The PDK used here is ASAP7 with modified .lib files: the timing, capacitance and power values were changed, while the .lef, .gds and wire RC files are unchanged. All results below are for the modified .lib, and differ from what the original PDK gives.

==> src/rtl/ym_timer_ctrl.sv <==
// Register decode, free-running prescaler and IRQ folding for the YM2610 Timer A/B pair.
// Bus writes take effect one cycle after WR; STATUS/nIRQ follow the overflow flags by one cycle.
module ym_timer_ctrl #(
   parameter int PRESCALE = 144,
   parameter int B_DIV    = 16
) (
   input  logic       CLK,
   input  logic       RESET,
   input  logic       WR,
   input  logic       A0,
   input  logic [7:0] DIN,
   output logic       TICK_A,
   output logic       TICK_B,
   output logic [9:0] TA_VALUE,
   output logic [7:0] TB_VALUE,
   output logic       LOAD_A,
   output logic       LOAD_B,
   output logic       CLR_RUN_A,
   output logic       CLR_RUN_B,
   output logic       CLR_FLAG_A,
   output logic       CLR_FLAG_B,
   input  logic       OVF_FLAG_A,
   input  logic       OVF_FLAG_B,
   output logic [1:0] STATUS,
   output logic       nIRQ
);

   localparam int CNT_W = (PRESCALE > 1) ? $clog2(PRESCALE) : 1;
   localparam int DIV_W = (B_DIV > 1) ? $clog2(B_DIV) : 1;
   localparam logic [CNT_W-1:0] CNT_LAST = CNT_W'(PRESCALE - 1);
   localparam logic [DIV_W-1:0] DIV_LAST = DIV_W'(B_DIV - 1);

   logic [CNT_W-1:0] cnt_q, cnt_d;
   logic [DIV_W-1:0] div_q, div_d;
   logic             tick_a_q, tick_a_d;
   logic             tick_b_q, tick_b_d;
   logic [7:0]       addr_q, addr_d;
   logic [9:0]       ta_q, ta_d;
   logic [7:0]       tb_q, tb_d;
   logic             start_a_q, start_a_d;
   logic             start_b_q, start_b_d;
   logic             en_a_q, en_a_d;
   logic             en_b_q, en_b_d;
   logic             pend_a_q, pend_a_d;
   logic             pend_b_q, pend_b_d;
   logic             clr_run_a_q, clr_run_a_d;
   logic             clr_run_b_q, clr_run_b_d;
   logic             clr_flag_a_q, clr_flag_a_d;
   logic             clr_flag_b_q, clr_flag_b_d;
   logic [1:0]       status_q, status_d;
   logic             nirq_q, nirq_d;
   logic             wrap;

   always_comb begin
      wrap         = (cnt_q == CNT_LAST);
      cnt_d        = wrap ? '0 : cnt_q + 1'b1;
      div_d        = div_q;
      if (wrap) begin
         div_d = (div_q == DIV_LAST) ? '0 : div_q + 1'b1;
      end
      tick_a_d     = wrap;
      tick_b_d     = wrap && (div_q == DIV_LAST);

      addr_d       = addr_q;
      ta_d         = ta_q;
      tb_d         = tb_q;
      start_a_d    = start_a_q;
      start_b_d    = start_b_q;
      en_a_d       = en_a_q;
      en_b_d       = en_b_q;
      // A pending load survives until the timer has had one tick to sample it.
      pend_a_d     = pend_a_q & ~tick_a_q;
      pend_b_d     = pend_b_q & ~tick_b_q;
      clr_run_a_d  = 1'b0;
      clr_run_b_d  = 1'b0;
      clr_flag_a_d = 1'b0;
      clr_flag_b_d = 1'b0;

      status_d     = {OVF_FLAG_B & en_b_q, OVF_FLAG_A & en_a_q};
      nirq_d       = ~|status_d;

      if (WR && !A0) begin
         addr_d = DIN;
      end else if (WR && A0) begin
         case (addr_q)
            8'h24: ta_d[9:2] = DIN;
            8'h25: ta_d[1:0] = DIN[1:0];
            8'h26: tb_d      = DIN;
            8'h27: begin
               if (DIN[0] && !start_a_q) pend_a_d = 1'b1;
               if (!DIN[0]) begin
                  pend_a_d    = 1'b0;
                  clr_run_a_d = 1'b1;
               end
               if (DIN[1] && !start_b_q) pend_b_d = 1'b1;
               if (!DIN[1]) begin
                  pend_b_d    = 1'b0;
                  clr_run_b_d = 1'b1;
               end
               start_a_d    = DIN[0];
               start_b_d    = DIN[1];
               en_a_d       = DIN[2];
               en_b_d       = DIN[3];
               clr_flag_a_d = DIN[4];
               clr_flag_b_d = DIN[5];
            end
            default: ;
         endcase
      end
   end

   always_ff @(posedge CLK or posedge RESET) begin
      if (RESET) begin
         cnt_q        <= '0;
         div_q        <= '0;
         tick_a_q     <= 1'b0;
         tick_b_q     <= 1'b0;
         addr_q       <= '0;
         ta_q         <= '0;
         tb_q         <= '0;
         start_a_q    <= 1'b0;
         start_b_q    <= 1'b0;
         en_a_q       <= 1'b0;
         en_b_q       <= 1'b0;
         pend_a_q     <= 1'b0;
         pend_b_q     <= 1'b0;
         clr_run_a_q  <= 1'b0;
         clr_run_b_q  <= 1'b0;
         clr_flag_a_q <= 1'b0;
         clr_flag_b_q <= 1'b0;
         status_q     <= '0;
         nirq_q       <= 1'b1;
      end else begin
         cnt_q        <= cnt_d;
         div_q        <= div_d;
         tick_a_q     <= tick_a_d;
         tick_b_q     <= tick_b_d;
         addr_q       <= addr_d;
         ta_q         <= ta_d;
         tb_q         <= tb_d;
         start_a_q    <= start_a_d;
         start_b_q    <= start_b_d;
         en_a_q       <= en_a_d;
         en_b_q       <= en_b_d;
         pend_a_q     <= pend_a_d;
         pend_b_q     <= pend_b_d;
         clr_run_a_q  <= clr_run_a_d;
         clr_run_b_q  <= clr_run_b_d;
         clr_flag_a_q <= clr_flag_a_d;
         clr_flag_b_q <= clr_flag_b_d;
         status_q     <= status_d;
         nirq_q       <= nirq_d;
      end
   end

   assign TICK_A     = tick_a_q;
   assign TICK_B     = tick_b_q;
   assign TA_VALUE   = ta_q;
   assign TB_VALUE   = tb_q;
   assign LOAD_A     = pend_a_q;
   assign LOAD_B     = pend_b_q;
   assign CLR_RUN_A  = clr_run_a_q;
   assign CLR_RUN_B  = clr_run_b_q;
   assign CLR_FLAG_A = clr_flag_a_q;
   assign CLR_FLAG_B = clr_flag_b_q;
   assign STATUS     = status_q;
   assign nIRQ       = nirq_q;

endmodule

==> config.mk <==
export PLATFORM = asap7
export DESIGN_NAME = ym_timer_ctrl
export DESIGN_NICKNAME = d
export VERILOG_FILES = /design/src/rtl/ym_timer_ctrl.sv
export SDC_FILE = /design/constraint.sdc
export NUM_CORES = 1
export LEC_CHECK = 0
export ABC_CLOCK_PERIOD_IN_PS = 355
export BUFFER_PORTS_ARGS = -buffer_cell BUFx4_ASAP7_75t_R
export CAP_MARGIN = 30
export CORE_MARGIN = 2.5
export CORE_UTILIZATION = 45
export CORNER = TC
export CTS_CLUSTER_DIAMETER = 10
export DETAILED_ROUTE_END_ITERATION = 8
export HOLD_SLACK_MARGIN = 15.0
export PLACE_DENSITY = 0.68
export SLEW_MARGIN = 20
export SYNTH_ARGS = -nofsm -noshare
export SYNTH_HDL_FRONTEND = slang
export SYNTH_SLANG_ARGS = --single-unit
export TC_NLDM_LIB_FILES = /design/modified/asap7sc7p5t_AO_RVT_TT_nldm_211120.lib /design/modified/asap7sc7p5t_INVBUF_RVT_TT_nldm_220122.lib /design/modified/asap7sc7p5t_OA_RVT_TT_nldm_211120.lib /design/modified/asap7sc7p5t_SIMPLE_RVT_TT_nldm_211120.lib /design/modified/asap7sc7p5t_SEQ_RVT_TT_nldm_220123.lib
==> constraint.sdc <==
# times in ps, capacitances in fF
create_clock -name CLK -period 355 [get_ports CLK]
set_input_delay 71 -clock CLK [delete_from_list [all_inputs] [get_ports CLK]]
set_output_delay 71 -clock CLK [all_outputs]
set_load 1 [all_outputs]
==> asap7_excerpts/config.mk <==
# From asap7/config.mk (excerpt)
# The design's config.mk overrides what is set with ?=.
export DONT_USE_CELLS          = *x1p*_ASAP7* *xp*_ASAP7*
export DONT_USE_CELLS          += SDF* ICG*
export PLACE_DENSITY ?= 0.60
export MIN_ROUTING_LAYER       ?= M2
export MIN_CLK_ROUTING_LAYER   ?= M4
export MAX_ROUTING_LAYER       ?= M7
==> asap7_excerpts/tech.lef <==
# From asap7/lef/asap7_tech_1x_201209.lef (excerpt)
LAYER M1
  TYPE ROUTING ;
  DIRECTION VERTICAL ;
  PITCH 0.036 ;
  WIDTH 0.018 ;
END M1
LAYER M2
  TYPE ROUTING ;
  DIRECTION HORIZONTAL ;
  WIDTH 0.018 ;
  PITCH 0.045 0.036 ;
END M2
LAYER M3
  TYPE ROUTING ;
  DIRECTION VERTICAL ;
  PITCH 0.036 ;
  WIDTH 0.018 ;
END M3
LAYER M4
  TYPE ROUTING ;
  DIRECTION HORIZONTAL ;
  PITCH 0.048 ;
  WIDTH 0.024 ;
END M4
LAYER M5
  TYPE ROUTING ;
  DIRECTION VERTICAL ;
  PITCH 0.048 ;
  WIDTH 0.024 ;
END M5
LAYER M6
  TYPE ROUTING ;
  DIRECTION HORIZONTAL ;
  PITCH 0.064 ;
  WIDTH 0.032 ;
END M6
LAYER M7
  TYPE ROUTING ;
  DIRECTION VERTICAL ;
  PITCH 0.064 ;
  WIDTH 0.032 ;
  TYPE ROUTING ;
  DIRECTION VERTICAL ;
END M7
# From asap7/lef/asap7sc7p5t_28_R_1x_220121a.lef (excerpt)
SITE asap7sc7p5t
  CLASS CORE ;
  SIZE 0.054 BY 0.270 ;
END asap7sc7p5t
==> asap7_excerpts/setRC.tcl <==
# From asap7/setRC.tcl (excerpt)
# Resistance in kohm and capacitance in fF, per um of wire. Final timing uses extracted values instead.
set_layer_rc -layer M2 -resistance 4.62311E-02 -capacitance 1.84542E-01
set_layer_rc -layer M3 -resistance 3.63251E-02 -capacitance 1.53955E-01
set_layer_rc -layer M4 -resistance 2.03083E-02 -capacitance 1.89434E-01
set_layer_rc -layer M5 -resistance 1.93005E-02 -capacitance 1.71593E-01
set_layer_rc -layer M6 -resistance 1.18619E-02 -capacitance 1.76146E-01
set_layer_rc -layer M7 -resistance 1.25311E-02 -capacitance 1.47030E-01
set_wire_rc -signal -resistance 3.23151E-02 -capacitance 1.73323E-01
set_wire_rc -clock -resistance 5.13971E-02 -capacitance 1.44549E-01
==> asap7_excerpts/modified/cells.lib <==
/* modified .lib (not the original values) */
/* An excerpt, not the whole library; the values are the modified ones that the flow read. Cells:
   for some kinds of gate, the type with the most total area after synthesis (run 1). Some cells of
   the worst setup path after synthesis (run 1) are included. Delay tables are given for some arcs
   of that path, cut to the rows and columns near its slews and loads. Where several tables fit an
   arc's edges, the slowest sets its delay; tables that set no delay on this path are left out. The
   other tables are samples, cut to their first index points. Units and nominal conditions, the same
   in each file, are given once. Other cells, attributes and tables are omitted. */
/* /design/modified/asap7sc7p5t_AO_RVT_TT_nldm_211120.lib (modified) */
library (asap7sc7p5t_AO_RVT_TT_nldm_211120) {
  delay_model : table_lookup;
  capacitive_load_unit (1,ff);
  leakage_power_unit : "1pW";
  time_unit : "1ps";
  voltage_unit : "1V";
  nom_voltage : 0.7;
  lu_table_template (delay_template_7x7_x1) {
    variable_1 : input_net_transition;
    variable_2 : total_output_net_capacitance;
  }
  cell (AO21x1_ASAP7_75t_R) {
    area : 0.08748;
    leakage_power () {
      value : 80.0798;
    }
    pin (Y) {
      direction : output;
      function : "(A1 * A2) + (B)";
      timing () {
        related_pin : "A2";
        timing_sense : positive_unate;
        timing_type : combinational;
        cell_rise (delay_template_7x7_x1) {
          index_1 ("20, 40, 80");
          index_2 ("0.72, 1.44, 2.88");
          values ( \
            "37.5649, 43.3751, 54.0526", \
            "44.6644, 50.6278, 61.5787", \
            "54.4942, 60.5441, 71.4" \
          );
        }
      }
    }
    pin (A1) {
      direction : input;
      capacitance : 0.472621;
    }
    pin (A2) {
      direction : input;
      capacitance : 0.484517;
    }
    pin (B) {
      direction : input;
      capacitance : 0.485126;
    }
  }
}
/* /design/modified/asap7sc7p5t_INVBUF_RVT_TT_nldm_220122.lib (modified) */
library (asap7sc7p5t_INVBUF_RVT_TT_nldm_211120) {
  lu_table_template (delay_template_7x7_x1) {
    variable_1 : input_net_transition;
    variable_2 : total_output_net_capacitance;
  }
  power_lut_template (power_template_7x7_x1) {
    variable_1 : input_transition_time;
    variable_2 : total_output_net_capacitance;
  }
  cell (BUFx2_ASAP7_75t_R) {
    area : 0.0729;
    leakage_power () {
      value : 175.99;
    }
    pin (Y) {
      direction : output;
      function : "A";
      timing () {
        related_pin : "A";
        timing_sense : positive_unate;
        timing_type : combinational;
        cell_rise (delay_template_7x7_x1) {
          index_1 ("5, 10");
          index_2 ("1.44, 2.88");
          values ( \
            "24.6803, 29.5124", \
            "27.271, 32.0016" \
          );
        }
      }
    }
    pin (A) {
      direction : input;
      capacitance : 0.577021;
    }
  }
  cell (INVx1_ASAP7_75t_R) {
    area : 0.04374;
    leakage_power () {
      value : 45.0197;
    }
    pin (Y) {
      direction : output;
      function : "!A";
      timing () {
        related_pin : "A";
        timing_sense : negative_unate;
        timing_type : combinational;
        cell_rise (delay_template_7x7_x1) {
          index_1 ("5, 10, 20");
          index_2 ("0.72, 1.44, 2.88");
          values ( \
            "7.04529, 10.0381, 15.887", \
            "8.87335, 11.8482, 17.6592", \
            "11.8251, 15.574, 21.5879" \
          );
        }
      }
      internal_power () {
        related_pin : "A";
        rise_power (power_template_7x7_x1) {
          index_1 ("5, 10");
          index_2 ("0.72, 1.44");
          values ( \
            "0.0984766, 0.101053", \
            "0.094152, 0.0965828" \
          );
        }
      }
    }
    pin (A) {
      direction : input;
      capacitance : 0.495942;
    }
  }
}
/* /design/modified/asap7sc7p5t_OA_RVT_TT_nldm_211120.lib (modified) */
library (asap7sc7p5t_OA_RVT_TT_nldm_211120) {
  lu_table_template (delay_template_7x7_x1) {
    variable_1 : input_net_transition;
    variable_2 : total_output_net_capacitance;
  }
  power_lut_template (power_template_7x7_x1) {
    variable_1 : input_transition_time;
    variable_2 : total_output_net_capacitance;
  }
  cell (OA21x2_ASAP7_75t_R) {
    area : 0.10206;
    leakage_power () {
      value : 252.507;
    }
    pin (Y) {
      direction : output;
      function : "(A1 * B) + (A2 * B)";
      timing () {
        related_pin : "B";
        timing_sense : positive_unate;
        timing_type : combinational;
        when : "(A1 * !A2)";
        cell_rise (delay_template_7x7_x1) {
          index_1 ("5, 10, 20, 40");
          index_2 ("1.44, 2.88, 5.76");
          values ( \
            "36.8298, 43.0451, 53.826", \
            "38.7747, 44.9871, 55.7913", \
            "42.6428, 48.8452, 59.6298", \
            "49.5089, 55.7867, 66.6658" \
          );
        }
      }
      internal_power () {
        related_pin : "B";
        when : "(!A1 * A2)";
        rise_power (power_template_7x7_x1) {
          index_1 ("5, 10");
          index_2 ("1.44, 2.88");
          values ( \
            "0.161334, 0.16913", \
            "0.157895, 0.165456" \
          );
        }
      }
    }
    pin (A1) {
      direction : input;
      capacitance : 0.54359;
    }
    pin (A2) {
      direction : input;
      capacitance : 0.573193;
    }
    pin (B) {
      direction : input;
      capacitance : 0.561201;
    }
  }
}
/* /design/modified/asap7sc7p5t_SIMPLE_RVT_TT_nldm_211120.lib (modified) */
library (asap7sc7p5t_SIMPLE_RVT_TT_nldm_211120) {
  lu_table_template (delay_template_7x7_x1) {
    variable_1 : input_net_transition;
    variable_2 : total_output_net_capacitance;
  }
  cell (AND3x1_ASAP7_75t_R) {
    area : 0.08748;
    pin (Y) {
      direction : output;
      function : "(A * B * C)";
      timing () {
        related_pin : "A";
        timing_sense : positive_unate;
        timing_type : combinational;
        cell_rise (delay_template_7x7_x1) {
          index_1 ("40, 80");
          index_2 ("0.72, 1.44");
          values ( \
            "49.8102, 55.9786", \
            "60.4185, 66.5993" \
          );
        }
      }
    }
    pin (A) {
      direction : input;
      capacitance : 0.548472;
    }
    pin (B) {
      direction : input;
      capacitance : 0.514304;
    }
    pin (C) {
      direction : input;
      capacitance : 0.51363;
    }
  }
  cell (AND3x4_ASAP7_75t_R) {
    area : 0.20412;
    leakage_power () {
      value : 222.972;
    }
    pin (Y) {
      direction : output;
      function : "(A * B * C)";
    }
    pin (A) {
      direction : input;
      capacitance : 0.925267;
    }
    pin (B) {
      direction : input;
      capacitance : 0.886144;
    }
    pin (C) {
      direction : input;
      capacitance : 0.915856;
    }
  }
  cell (AND5x2_ASAP7_75t_R) {
    area : 0.2916;
    pin (Y) {
      direction : output;
      function : "(A * B * C * D * E)";
      timing () {
        related_pin : "E";
        timing_sense : positive_unate;
        timing_type : combinational;
        cell_rise (delay_template_7x7_x1) {
          index_1 ("10, 20, 40");
          index_2 ("5.76, 11.52");
          values ( \
            "81.8155, 102.946", \
            "84.8612, 105.993", \
            "89.7296, 110.849" \
          );
        }
      }
    }
    pin (A) {
      direction : input;
      capacitance : 0.927596;
    }
    pin (B) {
      direction : input;
      capacitance : 0.882543;
    }
    pin (C) {
      direction : input;
      capacitance : 0.909371;
    }
    pin (D) {
      direction : input;
      capacitance : 0.881285;
    }
    pin (E) {
      direction : input;
      capacitance : 0.869489;
    }
  }
  cell (NAND2x1_ASAP7_75t_R) {
    area : 0.08748;
    leakage_power () {
      value : 71.1637;
    }
    pin (Y) {
      direction : output;
      function : "(!A) + (!B)";
      timing () {
        related_pin : "A";
        timing_sense : negative_unate;
        timing_type : combinational;
        cell_rise (delay_template_7x7_x1) {
          index_1 ("5, 10, 20");
          index_2 ("0.72, 1.44");
          values ( \
            "14.7355, 18.9446", \
            "17.1713, 21.5187", \
            "22.366, 26.6314" \
          );
        }
      }
    }
    pin (A) {
      direction : input;
      capacitance : 0.901067;
    }
    pin (B) {
      direction : input;
      capacitance : 0.901201;
    }
  }
  cell (NOR2x1_ASAP7_75t_R) {
    area : 0.08748;
    leakage_power () {
      value : 69.7534;
    }
    pin (Y) {
      direction : output;
      function : "(!A * !B)";
      timing () {
        related_pin : "A";
        timing_sense : negative_unate;
        timing_type : combinational;
        cell_rise (delay_template_7x7_x1) {
          index_1 ("5, 10, 20");
          index_2 ("0.72, 1.44");
          values ( \
            "11.965, 15.582", \
            "13.9035, 17.549", \
            "16.9811, 21.0377" \
          );
        }
      }
    }
    pin (A) {
      direction : input;
      capacitance : 1.08147;
    }
    pin (B) {
      direction : input;
      capacitance : 1.09855;
    }
  }
  cell (OR4x1_ASAP7_75t_R) {
    area : 0.10206;
    leakage_power () {
      value : 101.263;
    }
    pin (Y) {
      direction : output;
      function : "(A) + (B) + (C) + (D)";
      timing () {
        related_pin : "A";
        timing_sense : positive_unate;
        timing_type : combinational;
        cell_rise (delay_template_7x7_x1) {
          index_1 ("5, 10, 20");
          index_2 ("0.72, 1.44");
          values ( \
            "13.3615, 16.3966", \
            "15.0395, 18.0602", \
            "17.9252, 20.9477" \
          );
        }
      }
    }
    pin (A) {
      direction : input;
      capacitance : 0.572328;
    }
    pin (B) {
      direction : input;
      capacitance : 0.529781;
    }
    pin (C) {
      direction : input;
      capacitance : 0.525866;
    }
    pin (D) {
      direction : input;
      capacitance : 0.544543;
    }
  }
  cell (TIEHIx1_ASAP7_75t_R) {
    area : 0.04374;
    leakage_power () {
      value : 0.754076;
    }
    pin (H) {
      direction : output;
      function : "1";
    }
  }
  cell (XOR2x2_ASAP7_75t_R) {
    area : 0.16038;
    leakage_power () {
      value : 270.403;
    }
    pin (Y) {
      direction : output;
      function : "(A * !B) + (!A * B)";
      timing () {
        related_pin : "A";
        timing_sense : positive_unate;
        timing_type : combinational;
        when : "!B";
        cell_rise (delay_template_7x7_x1) {
          index_1 ("5, 10, 20");
          index_2 ("1.44, 2.88");
          values ( \
            "32.0283, 37.4601", \
            "33.7055, 39.1337", \
            "36.8155, 42.2183" \
          );
        }
      }
    }
    pin (A) {
      direction : input;
      capacitance : 0.994504;
    }
    pin (B) {
      direction : input;
      capacitance : 1.04979;
    }
  }
}
/* /design/modified/asap7sc7p5t_SEQ_RVT_TT_nldm_220123.lib (modified) */
library (asap7sc7p5t_SEQ_RVT_TT_nldm_220123) {
  lu_table_template (delay_template_7x7) {
    variable_1 : input_net_transition;
    variable_2 : total_output_net_capacitance;
  }
  power_lut_template (passive_power_template_7x1) {
    variable_1 : input_transition_time;
  }
  cell (DFFASRHQNx1_ASAP7_75t_R) {
    area : 0.37908;
    leakage_power () {
      value : 222.187;
    }
    pin (QN) {
      direction : output;
      function : "IQN";
      timing () {
        related_pin : "CLK";
        timing_sense : non_unate;
        timing_type : rising_edge;
        cell_rise (delay_template_7x7) {
          index_1 ("5, 10");
          index_2 ("2.88, 5.76");
          values ( \
            "73.4518, 89.3928", \
            "75.4054, 91.3474" \
          );
        }
      }
    }
    pin (CLK) {
      direction : input;
      capacitance : 0.425867;
      internal_power () {
        when : "(!D * !RESETN * !SETN * !QN)";
        rise_power (passive_power_template_7x1) {
          index_1 ("5, 10");
          values ( \
            "0.269684, 0.266749" \
          );
        }
      }
    }
    pin (D) {
      direction : input;
      capacitance : 0.516745;
    }
    pin (RESETN) {
      direction : input;
      capacitance : 0.680607;
    }
    pin (SETN) {
      direction : input;
      capacitance : 0.993094;
    }
    ff (IQN,IQNN) {
      clear : "!SETN";
      clocked_on : "CLK";
      next_state : "!D";
      preset : "!RESETN";
    }
  }
}
The following results are with the modified .lib, not the original.
Cells and area after synthesis (run 1), for the excerpt's cell types
{ "synth_cells_by_type": {"columns": ["cell_type", "n", "area_um2"], "rows": [
  ["DFFASRHQNx1", 53, 20.091],
  ["OA21x2", 34, 3.470],
  ["INVx1", 47, 2.056],
  ["AO21x1", 16, 1.400],
  ["OR4x1", 13, 1.327],
  ["XOR2x2", 5, 0.802],
  ["AND3x4", 3, 0.612],
  ["NAND2x1", 7, 0.612],
  ["NOR2x1", 5, 0.437],
  ["AND5x2", 1, 0.292],
  ["AND3x1", 3, 0.262],
  ["BUFx2", 2, 0.146],
  ["TIEHIx1", 1, 0.044],
  ["other types (10)", 28, 3.047],
  ["all cells", 218, 34.598]
]} }

Worst setup path after synthesis (run 1), arc by arc
No wires, ideal clock.
{ "synth_path_start": {"kind": "reg-to-reg", "launch_clk_at_ps": 0.0} }
{ "synth_arcs": {"columns": ["cell_type", "arc", "edges", "input_slew_ps", "load_cap_fF", "cell_delay_ps", "out_arrival_ps"], "rows": [
  ["DFFASRHQNx1", "CLK->QN", "rise->rise", 0.0, 2.93, 71.8, 71.8],
  ["AND3x1", "A->Y", "rise->rise", 45.0, 0.87, 52.4, 124.2],
  ["AND5x2", "E->Y", "rise->rise", 24.0, 4.85, 82.5, 206.7],
  ["AO21x1", "A2->Y", "rise->rise", 51.0, 0.56, 46.0, 252.7],
  ["OA21x2", "B->Y", "rise->rise", 19.6, 0.52, 38.5, 291.2]
]} }
{ "synth_path_end": {"arrival_ps": 291.2, "required_ps": 327.6, "slack_ps": 36.3} }

The following results are with the modified .lib, not the original.
==> results of run 1 <==
==> where the power goes <==
part           internal [mW]  total, mW  leakage [nW]  switching [mW]
Sequential             0.121      0.126          6.27         0.00430
Clock                 0.0447     0.0951          1.32          0.0503
Combinational         0.0245     0.0498          29.5          0.0253
==> cells by family (layout without fill, tap and decap cells) <==
group                     count (synthesis)  after routing
DFF                                      53             53
other                                     1             53
buffers and inverters                    50            105
AOI/OAI and AO/OA                        54             54
xor gates and xnor gates                  7              7
and+or+nand+nor                          53             53
==> metrics by stage <==
step / hold slack, ps / util (%)
global placement: 66.1 / 59.5
floorplan: 62.6 / -
detailed placement: 67.8 / 59.5
CTS: 15.9 / 60.6
finish: 16.8 / 60.8
global route: 15.4 / 60.8
==> per-layer routing <==
layer,up-vias,global-route usage (%),part of all wire [%]
M1,879,-,-
M2,1252,9.69,39
M3,125,7.68,45
M4,28,1.99,11
M5,0,1.38,4.6
M6,0,0,0
M7,-,0,0
==> layout make-up <==
class / count / area, um2 / share of cell area, %
Clock buffer: 8 / 0.860 / 1.94
Inverter: 47 / 2.07 / 4.68
Multi-Input combinational cell: 114 / 12.1 / 27.4
Sequential cell: 53 / 20.1 / 45.4
Tap cell: 62 / 1.81 / 4.08
Tie cell: 53 / 2.32 / 5.24
Timing Repair Buffer: 50 / 5.02 / 11.3
==> cells in the final DEF, fill, tap and decap left out, types with 3 or more instances in the layout <==
cell / synthesis / layout
AND3x4: 3 / 3
OR5x1: 5 / 5
DFFASRHQNx1: 53 / 53
BUFx4: 0 / 42
BUFx3: 0 / 5
AND2x2: 6 / 6
AO21x1: 16 / 16
OR3x1: 6 / 6
OAI21x1: 3 / 3
BUFx2: 2 / 7
NAND2x1: 7 / 7
NOR2x1: 5 / 5
OA21x2: 34 / 34
INVx1: 47 / 46
TIEHIx1: 1 / 53
AND3x1: 3 / 3
OR4x1: 13 / 13
XOR2x2: 5 / 5
==> worst max-delay path by stage <==
stage          cells after the start  slack (ps)       from     endpoint
6_report                           3          19  addr_q[0]  TB_VALUE[6]
5_1_grt                            3           3  addr_q[0]  TB_VALUE[3]
4_1_cts                            3          18  addr_q[0]  TB_VALUE[3]
3_5_place_dp                       5          -2         A0  TB_VALUE[3]
3_3_place_gp                       5           1         WR  TB_VALUE[0]
2_1_floorplan                      4          36  addr_q[1]  TA_VALUE[2]
==> repair_timing <==
action / CTS / global route
resized for setup: 0 / 0
hold buffers: 0 / 2
endpoints found under the hold margin: 0 / 2
==> state kept, by name (all words and copies together), names as in the netlist <==
register and cells:
TICK_B 1, addr_q 8, CLR_FLAG_A 1, cnt_q 8, STATUS 2, en_b_q 1
LOAD_B 1, TB_VALUE 8, TA_VALUE 10, CLR_RUN_B 1, CLR_FLAG_B 1, en_a_q 1
TICK_A 1, div_q 4, nIRQ 1, start_a_q 1, CLR_RUN_A 1, LOAD_A 1
start_b_q 1
==> impl_metrics.env, run 1 <==
export IMPL_post_synth_instance_area_um2=34.6
export IMPL_synth_main_ff_cell="DFFASRHQNx1"
export IMPL_initial_core_util_pct=47.5
export IMPL_layout_drive_gt1_share_pct=34.5
export IMPL_unrepaired_setup_endpoints_after_global_routing="no"
export IMPL_groute_usage_overall_pct=4.23
export IMPL_critical_path_top_delay_family="simple AND/OR/NAND/NOR gates"
export IMPL_cts_tree="done"
export IMPL_ioPinCount=43
export IMPL_post_route_period_util_pct=94.8
export IMPL_routedWlPerCell_um=1.70
export IMPL_post_synth_main_area_contributors="DFFASRHQNx1 58%, OA21x2 10%, INVx1 5.9%"
export IMPL_start_kind="register"
export IMPL_clk_transition_reported_paths_ps=61
export IMPL_max_cap_violations=0
export IMPL_p_per_area_mw_per_mm2=6110
export IMPL_finalClockSkew_ps=8.24
export IMPL_worst_slack_ps=18.6
export IMPL_syn_mean_instance_area_um2=0.159
export IMPL_place_hpwl_um=521
export IMPL_global_route_overflow_total=0
export IMPL_most_frequent_cells_after_synthesis="53 x DFFASRHQNx1, 47 x INVx1, 34 x OA21x2"
export IMPL_crit_path_max_fanout=9
export IMPL_synthesis_instances=218
export IMPL_timing_max_slew_rel_slack_pct=56.6
export IMPL_num_fill_cells=402
export IMPL_worstSkewPairLatency_ps=84
export IMPL_critical_path_n_buffers_inverters=0
export IMPL_clock_tree_buffer_depth=2
export IMPL_routed_wl_m4_um=73
export IMPL_detail_route_first_pass_iterations=3
export IMPL_cts_htree_levels=2
export IMPL_cp_required_ps=418
export IMPL_postRouteWirelength_um=658
export IMPL_worst_slew_pin_slew_ps=139
export IMPL_place_gp_congestion=0.533
export IMPL_critPathMaxStageDelay_ps=100
export IMPL_antenna_diode_count=0
export IMPL_total_power_uw=271
export IMPL_cp_cell_sequence="AND3x1, AND3x4, OA21x2"
export IMPL_clock_sinks=53
export IMPL_core_area_um2=72.8
export IMPL_simple_gate_share_of_the_synthesized_area_pct=16.4
export IMPL_dieHeight_um=13.8
export IMPL_dp_cells=377
export IMPL_synth_largest_area_cell="DFFASRHQNx1"
export IMPL_detailedRoute_firstIterationViolations=78
export IMPL_synth_fa_ha_area_share_pct=0
export IMPL_worst_setup_path_end_kind="register"
export IMPL_floorplan_die_width_um=13.8
export IMPL_final_hold_viol_count=0
export IMPL_post_synth_top_count_cell="DFFASRHQNx1"
export IMPL_synth_seq_area_share_pct=58.1
export IMPL_run_status="completed"
export IMPL_crit_reg2reg_launch="addr_q[0]"
export IMPL_vias_per_cell=5.90
export IMPL_m3_wirelength_um=297
export IMPL_fp_row_count=31
export IMPL_largest_net_degree_at_the_start_of_global_routing=34
export IMPL_leakagePower_nw=37.1
export IMPL_synth_top_cell_area_share_pct=58.1
export IMPL_dominant_combinational_cell_family_by_area_after_synthesis="simple AND/OR/NAND/NOR gates"
export IMPL_placement_setup_worst_slack_ps=-2.37
export IMPL_finalSetupViolations=0
export IMPL_nets=338
export IMPL_period_needed_ps=336
export IMPL_ys_types=23
export IMPL_post_cts_setup_buffer_count=0
export IMPL_die_area_um2=190
export IMPL_setup_reg_to_reg_worst_slack_ps=19
export IMPL_maxSlewViolCount=0
export IMPL_synth_xor_area_share_pct=3.24
export IMPL_ir_drop_v=0.00175
export IMPL_port_buffer_count=42
export IMPL_grt_pass1_wl_mm=1.06
export IMPL_m2_length_um=257
export IMPL_flow_area_growth_from_synthesis_pct=28.0
export IMPL_reg2reg_depth=3
export IMPL_worst_ep_arrival_time_ps=400
export IMPL_critical_path_slowest_cell="DFFASRHQNx1"
export IMPL_synth_seq_cells=53
export IMPL_postRouteAntennaNets=0
export IMPL_worst_r2r_endpoint="TB_VALUE[6]"
export IMPL_vias=2284
export IMPL_dpl_cell_area_um2=43.3
export IMPL_final_setup_tns_ps=0
export IMPL_post_route_drc_count=0
export IMPL_hold_path_class="in -> async"
export IMPL_yosys_warnings=1
export IMPL_via_count_of_the_first_global_routing_pass=2118
export IMPL_final_cells=387
export IMPL_async_flop_share_pct=100
export IMPL_post_route_cell_area_um2=44.3
export IMPL_clk_root_buffer_cell="BUFx2"
export IMPL_max_freq_mhz=2970
export IMPL_synth_compound_area_share_pct=15.4
export IMPL_worstSetupPathType="reg -> reg"
export IMPL_cts_inserted_buffers=5
No activity file was read; power rests on OpenSTA's default activity.
==> run 2: changes to the inputs <==
--- a/config.mk
+++ b/config.mk
@@ -8,6 +8,7 @@
 export ABC_CLOCK_PERIOD_IN_PS = 355
 export BUFFER_PORTS_ARGS = -buffer_cell BUFx4_ASAP7_75t_R
 export CAP_MARGIN = 30
+export CORE_ASPECT_RATIO = 0.8
 export CORE_MARGIN = 2.5
 export CORE_UTILIZATION = 45
 export CORNER = TC
The following results are with the modified .lib, not the original.
==> run 2 against run 1 <==
- sequential power about the same
- core utilization decreased by 0.57 points
- via count increased by 3.2%
- final area about the same
- sequential share of layout area about the same
- fmax decreased by 2.6%
- routed wire length increased by 3.6%
- sequential cell count unchanged
- global-route usage increased by 0.18 points
- clock skew increased by 1.9 ps
==> impl_metrics.env, run 2 (synthesis results as in run 1) <==
export IMPL_worst_slew_pin_slew_ps=125
export IMPL_max_cap_violations=0
export IMPL_cts_htree_levels=2
export IMPL_die_area_um2=190
export IMPL_p_switching_uw=85.0
export IMPL_postRouteAntennaNets=0
export IMPL_internal_power_uw=167
export IMPL_min_from="DIN[0]"
export IMPL_dieHeight_um=12.8
export IMPL_post_route_period_util_pct=97.3
export IMPL_cts_inserted_buffers=5
export IMPL_largest_net_degree_at_the_start_of_global_routing=26
export IMPL_finalClockSkew_ps=10.2
export IMPL_antenna_diode_count=0
export IMPL_detailedRoute_firstIterationViolations=49
export IMPL_clockPowerShare_pct=29.5
export IMPL_critical_path_n_buffers_inverters=0
export IMPL_clock_tree_buffer_depth=2
export IMPL_initial_core_util_pct=47.1
export IMPL_crit_path_max_fanout=8
export IMPL_clock_sinks=53
export IMPL_maxSlewViolCount=0
export IMPL_vias=2357
export IMPL_critical_path_slowest_cell="DFFASRHQNx1"
export IMPL_critPathLaunch="addr_q[6]"
export IMPL_routedWlPerCell_um=1.76
export IMPL_ir_drop_v=0.00218
export IMPL_place_gp_congestion=0.544
export IMPL_num_fill_cells=411
export IMPL_p_sw_share_pct=33.7
export IMPL_crit_reg2reg_launch="addr_q[6]"
export IMPL_final_hold_viol_count=0
export IMPL_place_hpwl_um=538
export IMPL_nets=344
export IMPL_finalSetupViolations=0
export IMPL_post_route_cell_area_um2=44.3
export IMPL_grt_pass1_wl_mm=1.08
export IMPL_worst_setup_path_end_kind="register"
export IMPL_p_per_area_mw_per_mm2=5690
export IMPL_final_setup_tns_ps=0
export IMPL_comb_power_share_pct=20.5
export IMPL_start_kind="register"
export IMPL_clk_transition_reported_paths_ps=69
export IMPL_hold_path_class="in -> reg"
export IMPL_unrepaired_setup_endpoints_after_global_routing="yes"
export IMPL_worst_slack_ps=9.58
export IMPL_power_share_sequential_pct=50.0
export IMPL_top_library_cells_by_usage_in_the_layout_fill_and_taps_aside="53 x DFFASRHQNx1, 53 x TIEHIx1, 47 x INVx1"
export IMPL_leakagePower_nw=37.1
export IMPL_global_route_overflow_total=0
export IMPL_worstSkewPairLatency_ps=88
export IMPL_register_area_um2=20.1
export IMPL_detail_route_first_pass_iterations=4
export IMPL_worstSetupPathType="reg -> reg"
export IMPL_cp_cell_sequence="AND4x2, AND3x4, AND3x4, OA21x2"
export IMPL_vias_per_cell=6.09
export IMPL_max_freq_mhz=2900
export IMPL_cp_required_ps=421
export IMPL_most_numerous_cell_on_the_critical_path="AND3x4"
export IMPL_timing_max_slew_rel_slack_pct=60.8
export IMPL_via_count_of_the_first_global_routing_pass=2138
export IMPL_port_buffer_count=42
export IMPL_post_route_drc_count=0
export IMPL_period_needed_ps=345
export IMPL_fp_row_count=28
export IMPL_critical_path_top_delay_family="simple AND/OR/NAND/NOR gates"
export IMPL_post_cts_resized_instances=0
export IMPL_ioPinCount=43
export IMPL_layout_drive_gt1_share_pct=35.3
export IMPL_floorplan_die_width_um=14.8
export IMPL_flow_area_growth_from_synthesis_pct=28.0
export IMPL_cts_tree="done"
export IMPL_critPathMaxStageDelay_ps=89
export IMPL_postRouteWirelength_um=682
export IMPL_dpl_cell_area_um2=43.2
export IMPL_worst_ep_arrival_time_ps=411
export IMPL_placement_setup_worst_slack_ps=-2.71
export IMPL_run_status="completed"
export IMPL_core_area_um2=73.5
export IMPL_groute_usage_overall_pct=4.40
export IMPL_clk_root_buffer_cell="BUFx2"
export IMPL_largest_register_ff_count=10
export IMPL_multiInputGateArea_um2=12.1
run 2: timing repair:
item	CTS	global route
setup buffers	0	2
hold buffers	2	2
hold endpoints to repair	22	2
endpoints found under the setup margin	0	8
run 2: final timing paths:
check                                    to  slack, ps  cells after the start
min in group asynchronous          cnt_q[7]         33                      3
worst min register to register     cnt_q[0]         69                      0
worst min-delay path              CLR_RUN_A         22                      3
max in group asynchronous         addr_q[1]        215                      4
worst max-delay path            TB_VALUE[7]         10                      4
worst max register to register  TB_VALUE[7]         10                      4
run 2: cell type report:
type | instances | area share [%]
Sequential cell | 53 | 45.4
Tie cell | 53 | 5.23
Multi-Input combinational cell | 114 | 27.4
Clock inverter | 3 | 0.560
Inverter | 47 | 4.67
Timing Repair Buffer | 56 | 12.3
Tap cell | 56 | 3.69
Clock buffer | 5 | 0.823
run 2: worst min-delay path: cells and delay by family:
kind,cells,cell delay [ps]
buf+inv,2,41
simple gates,1,25
run 2: metrics by stage:
step	total power, mW	util [%]	hold slack (ps)	std cells
after floorplan	0.161	-	62.6	270
after global placement	0.180	58.8	66.0	373
after detailed placement	0.180	58.8	67.3	373
after CTS	0.252	59.8	15.8	383
after global routing	0.261	60.3	16.3	387
final	0.252	60.3	21.9	387
run 2: power by group through the flow:
stage                     sequential (mW)  combinational (mW)  clock (mW)
after floorplan                     0.130              0.0311           0
after global placement              0.130              0.0492           0
after detailed placement            0.130              0.0496           0
after CTS                           0.126              0.0501      0.0755
after global routing                0.126              0.0548      0.0797
final                               0.126              0.0517      0.0744
run 2: per-layer routing:
| layer | up-vias | routed length, um | track usage (%) |
|---|---|---|---|
| M3 | 122 | 313 | 7.89 |
| M2 | 1316 | 273 | 10.4 |
| M6 | 0 | 0 | 0 |
| M1 | 891 | - | - |
| M5 | 0 | 27 | 1.30 |
| M7 | - | 0 | 0 |
| M4 | 28 | 68 | 1.96 |
==> run 3: changes to the inputs <==
==> constraint.sdc (replaced) <==
# times in ps, capacitances in fF
create_clock -name CLK -period 355 [get_ports CLK]
set_input_delay 17.75 -clock CLK [delete_from_list [all_inputs] [get_ports CLK]]
set_output_delay 17.75 -clock CLK [all_outputs]
set_load 1 [all_outputs]
The following results are with the modified .lib, not the original.
==> run 3 against run 2 <==
- routed wire length grew 4.0%
- critical endpoint is now TB_VALUE[4]
- critical path type unchanged
- final area up 2.7%
- sequential share of layout area fell by 1.2 points
- non-clock buffer count grew 15
- sequential cell count stayed put
==> impl_metrics.env, run 3 (synthesis results as in run 1) <==
export IMPL_groute_usage_overall_pct=4.54
export IMPL_detail_route_first_pass_iterations=4
export IMPL_grt_pass1_wl_mm=1.12
export IMPL_antenna_diode_count=0
export IMPL_vias_per_cell=6.05
export IMPL_critical_path_slowest_cell="DFFASRHQNx1"
export IMPL_max_freq_mhz=2930
export IMPL_start_kind="register"
export IMPL_num_fill_cells=423
export IMPL_layout_drive_gt1_share_pct=38.4
export IMPL_cp_cell_sequence="AND4x2, AND3x4, AND3x4, OA21x2"
export IMPL_unrepaired_setup_endpoints_after_global_routing="no"
export IMPL_cts_tree="done"
export IMPL_core_area_um2=73.5
export IMPL_largest_register_ff_count=10
export IMPL_critPathLaunch="addr_q[7]"
export IMPL_worstSetupPathType="reg -> reg"
export IMPL_crit_path_max_fanout=8
export IMPL_crit_path_end="TB_VALUE[4]"
export IMPL_final_hold_viol_count=0
export IMPL_worst_ep_arrival_time_ps=409
export IMPL_worst_slew_pin_slew_ps=165
export IMPL_via_count_of_the_first_global_routing_pass=2198
export IMPL_critPathMaxStageDelay_ps=89
export IMPL_cts_inserted_buffers=5
export IMPL_most_numerous_cell_on_the_critical_path="AND3x4"
export IMPL_flow_area_growth_from_synthesis_pct=31.5
export IMPL_largest_net_degree_at_the_start_of_global_routing=39
export IMPL_fp_row_count=28
export IMPL_setup_reg_to_reg_worst_slack_ps=14
export IMPL_routedWlPerCell_um=1.76
export IMPL_ioPinCount=43
export IMPL_max_cap_violations=0
export IMPL_worst_slack_ps=13.9
export IMPL_dieHeight_um=12.8
export IMPL_finalSetupViolations=0
export IMPL_run_status="completed"
export IMPL_finalClockSkew_ps=9.22
export IMPL_maxSlewViolCount=0
export IMPL_crit_reg2reg_launch="addr_q[7]"
export IMPL_floorplan_die_width_um=14.8
export IMPL_die_area_um2=190
export IMPL_post_route_period_util_pct=96.1
export IMPL_post_cts_resized_instances=0
export IMPL_clk_root_buffer_cell="BUFx2"
export IMPL_cts_htree_levels=2
export IMPL_postRouteAntennaNets=0
export IMPL_worst_setup_path_end_kind="register"
export IMPL_leakagePower_nw=38.7
export IMPL_initial_core_util_pct=47.1
export IMPL_clk_transition_reported_paths_ps=62
export IMPL_post_route_drc_count=0
export IMPL_p_per_area_mw_per_mm2=5860
export IMPL_place_gp_congestion=0.526
export IMPL_place_hpwl_um=524
export IMPL_period_needed_ps=341
export IMPL_worstSkewPairLatency_ps=88
export IMPL_post_cts_setup_buffer_count=0
export IMPL_placement_setup_worst_slack_ps=21.7
export IMPL_top_library_cells_by_usage_in_the_layout_fill_and_taps_aside="53 x DFFASRHQNx1, 53 x TIEHIx1, 46 x INVx1"
export IMPL_worst_r2r_endpoint="TB_VALUE[4]"
export IMPL_hold_path_class="in -> async"
export IMPL_port_buffer_count=42
export IMPL_final_hold_slack_ps=21.5
export IMPL_detailedRoute_firstIterationViolations=44
export IMPL_clock_tree_buffer_depth=2
export IMPL_vias=2432
export IMPL_postRouteWirelength_um=709
export IMPL_nets=359
export IMPL_ir_drop_v=0.00214
export IMPL_cp_required_ps=423
export IMPL_clock_sinks=53
export IMPL_reg2reg_depth=4
export IMPL_timing_max_slew_rel_slack_pct=48.6
export IMPL_global_route_overflow_total=0
export IMPL_final_setup_tns_ps=0
-- run 3: metrics by stage --
step                power, mW  utilization, %  instances  cell area, um2
floorplan               0.161               -        270            36.9
CTS                     0.268            61.7        400            45.4
detailed placement      0.179            58.4        369            42.9
global placement        0.178            58.4        369            42.9
global route            0.277            61.9        402            45.5
finish                  0.266            61.9        402            45.5
-- run 3: cell type report --
type                       count  area (um2)  share of cell area, %
tie                           53        2.32                   5.09
inverter                      47        2.07                   4.55
clock buffer                   7       0.656                   1.44
sequential                    53        20.1                   44.2
tap                           56        1.63                   3.59
timing repair buffer          71        6.52                   14.3
multi-input combinational    114        12.1                   26.6
clock inverter                 1       0.102                  0.224
-- run 3: how the worst min path moves through the flow --
stage	startpoint	to	slack [ps]	cells after the start
global route	OVF_FLAG_B	STATUS[1]	16	4
CTS	DIN[4]	CLR_FLAG_A	15	5
floorplan	DIN[4]	CLR_FLAG_A	24	2
finish	RESET	TB_VALUE[0]	22	4
global placement	cnt_q[0]	cnt_q[0]	66	0
detailed placement	DIN[4]	CLR_FLAG_A	67	3
-- run 3: repair_timing --
item | 4_1_cts | 5_1_grt
setup endpoints to repair | 0 | 0
hold buffers | 23 | 2
hold endpoints to repair | 72 | 2
-- run 3: worst max-delay path: cells and delay by family, from the launching register on --
family | cells | cell delay [ps]
AND/OR/NAND/NOR | 3 | 187
AO/OA/AOI/OAI | 1 | 46
flip-flops | 1 | 89
-- run 3: metal layers --
metal  track usage (%)  part of all wire [%]  routed length, um
M4                2.57                    15                103
M5                1.34                   4.1                 29
M6                   0                     0                  0
M3                7.89                    44                309
M7                   0                     0                  0
M2                10.6                    38                267
-- run 3: power breakdown --
part           internal, mW  switching, mW
Clock                0.0338         0.0530
Combinational        0.0270         0.0265
Sequential            0.121        0.00465
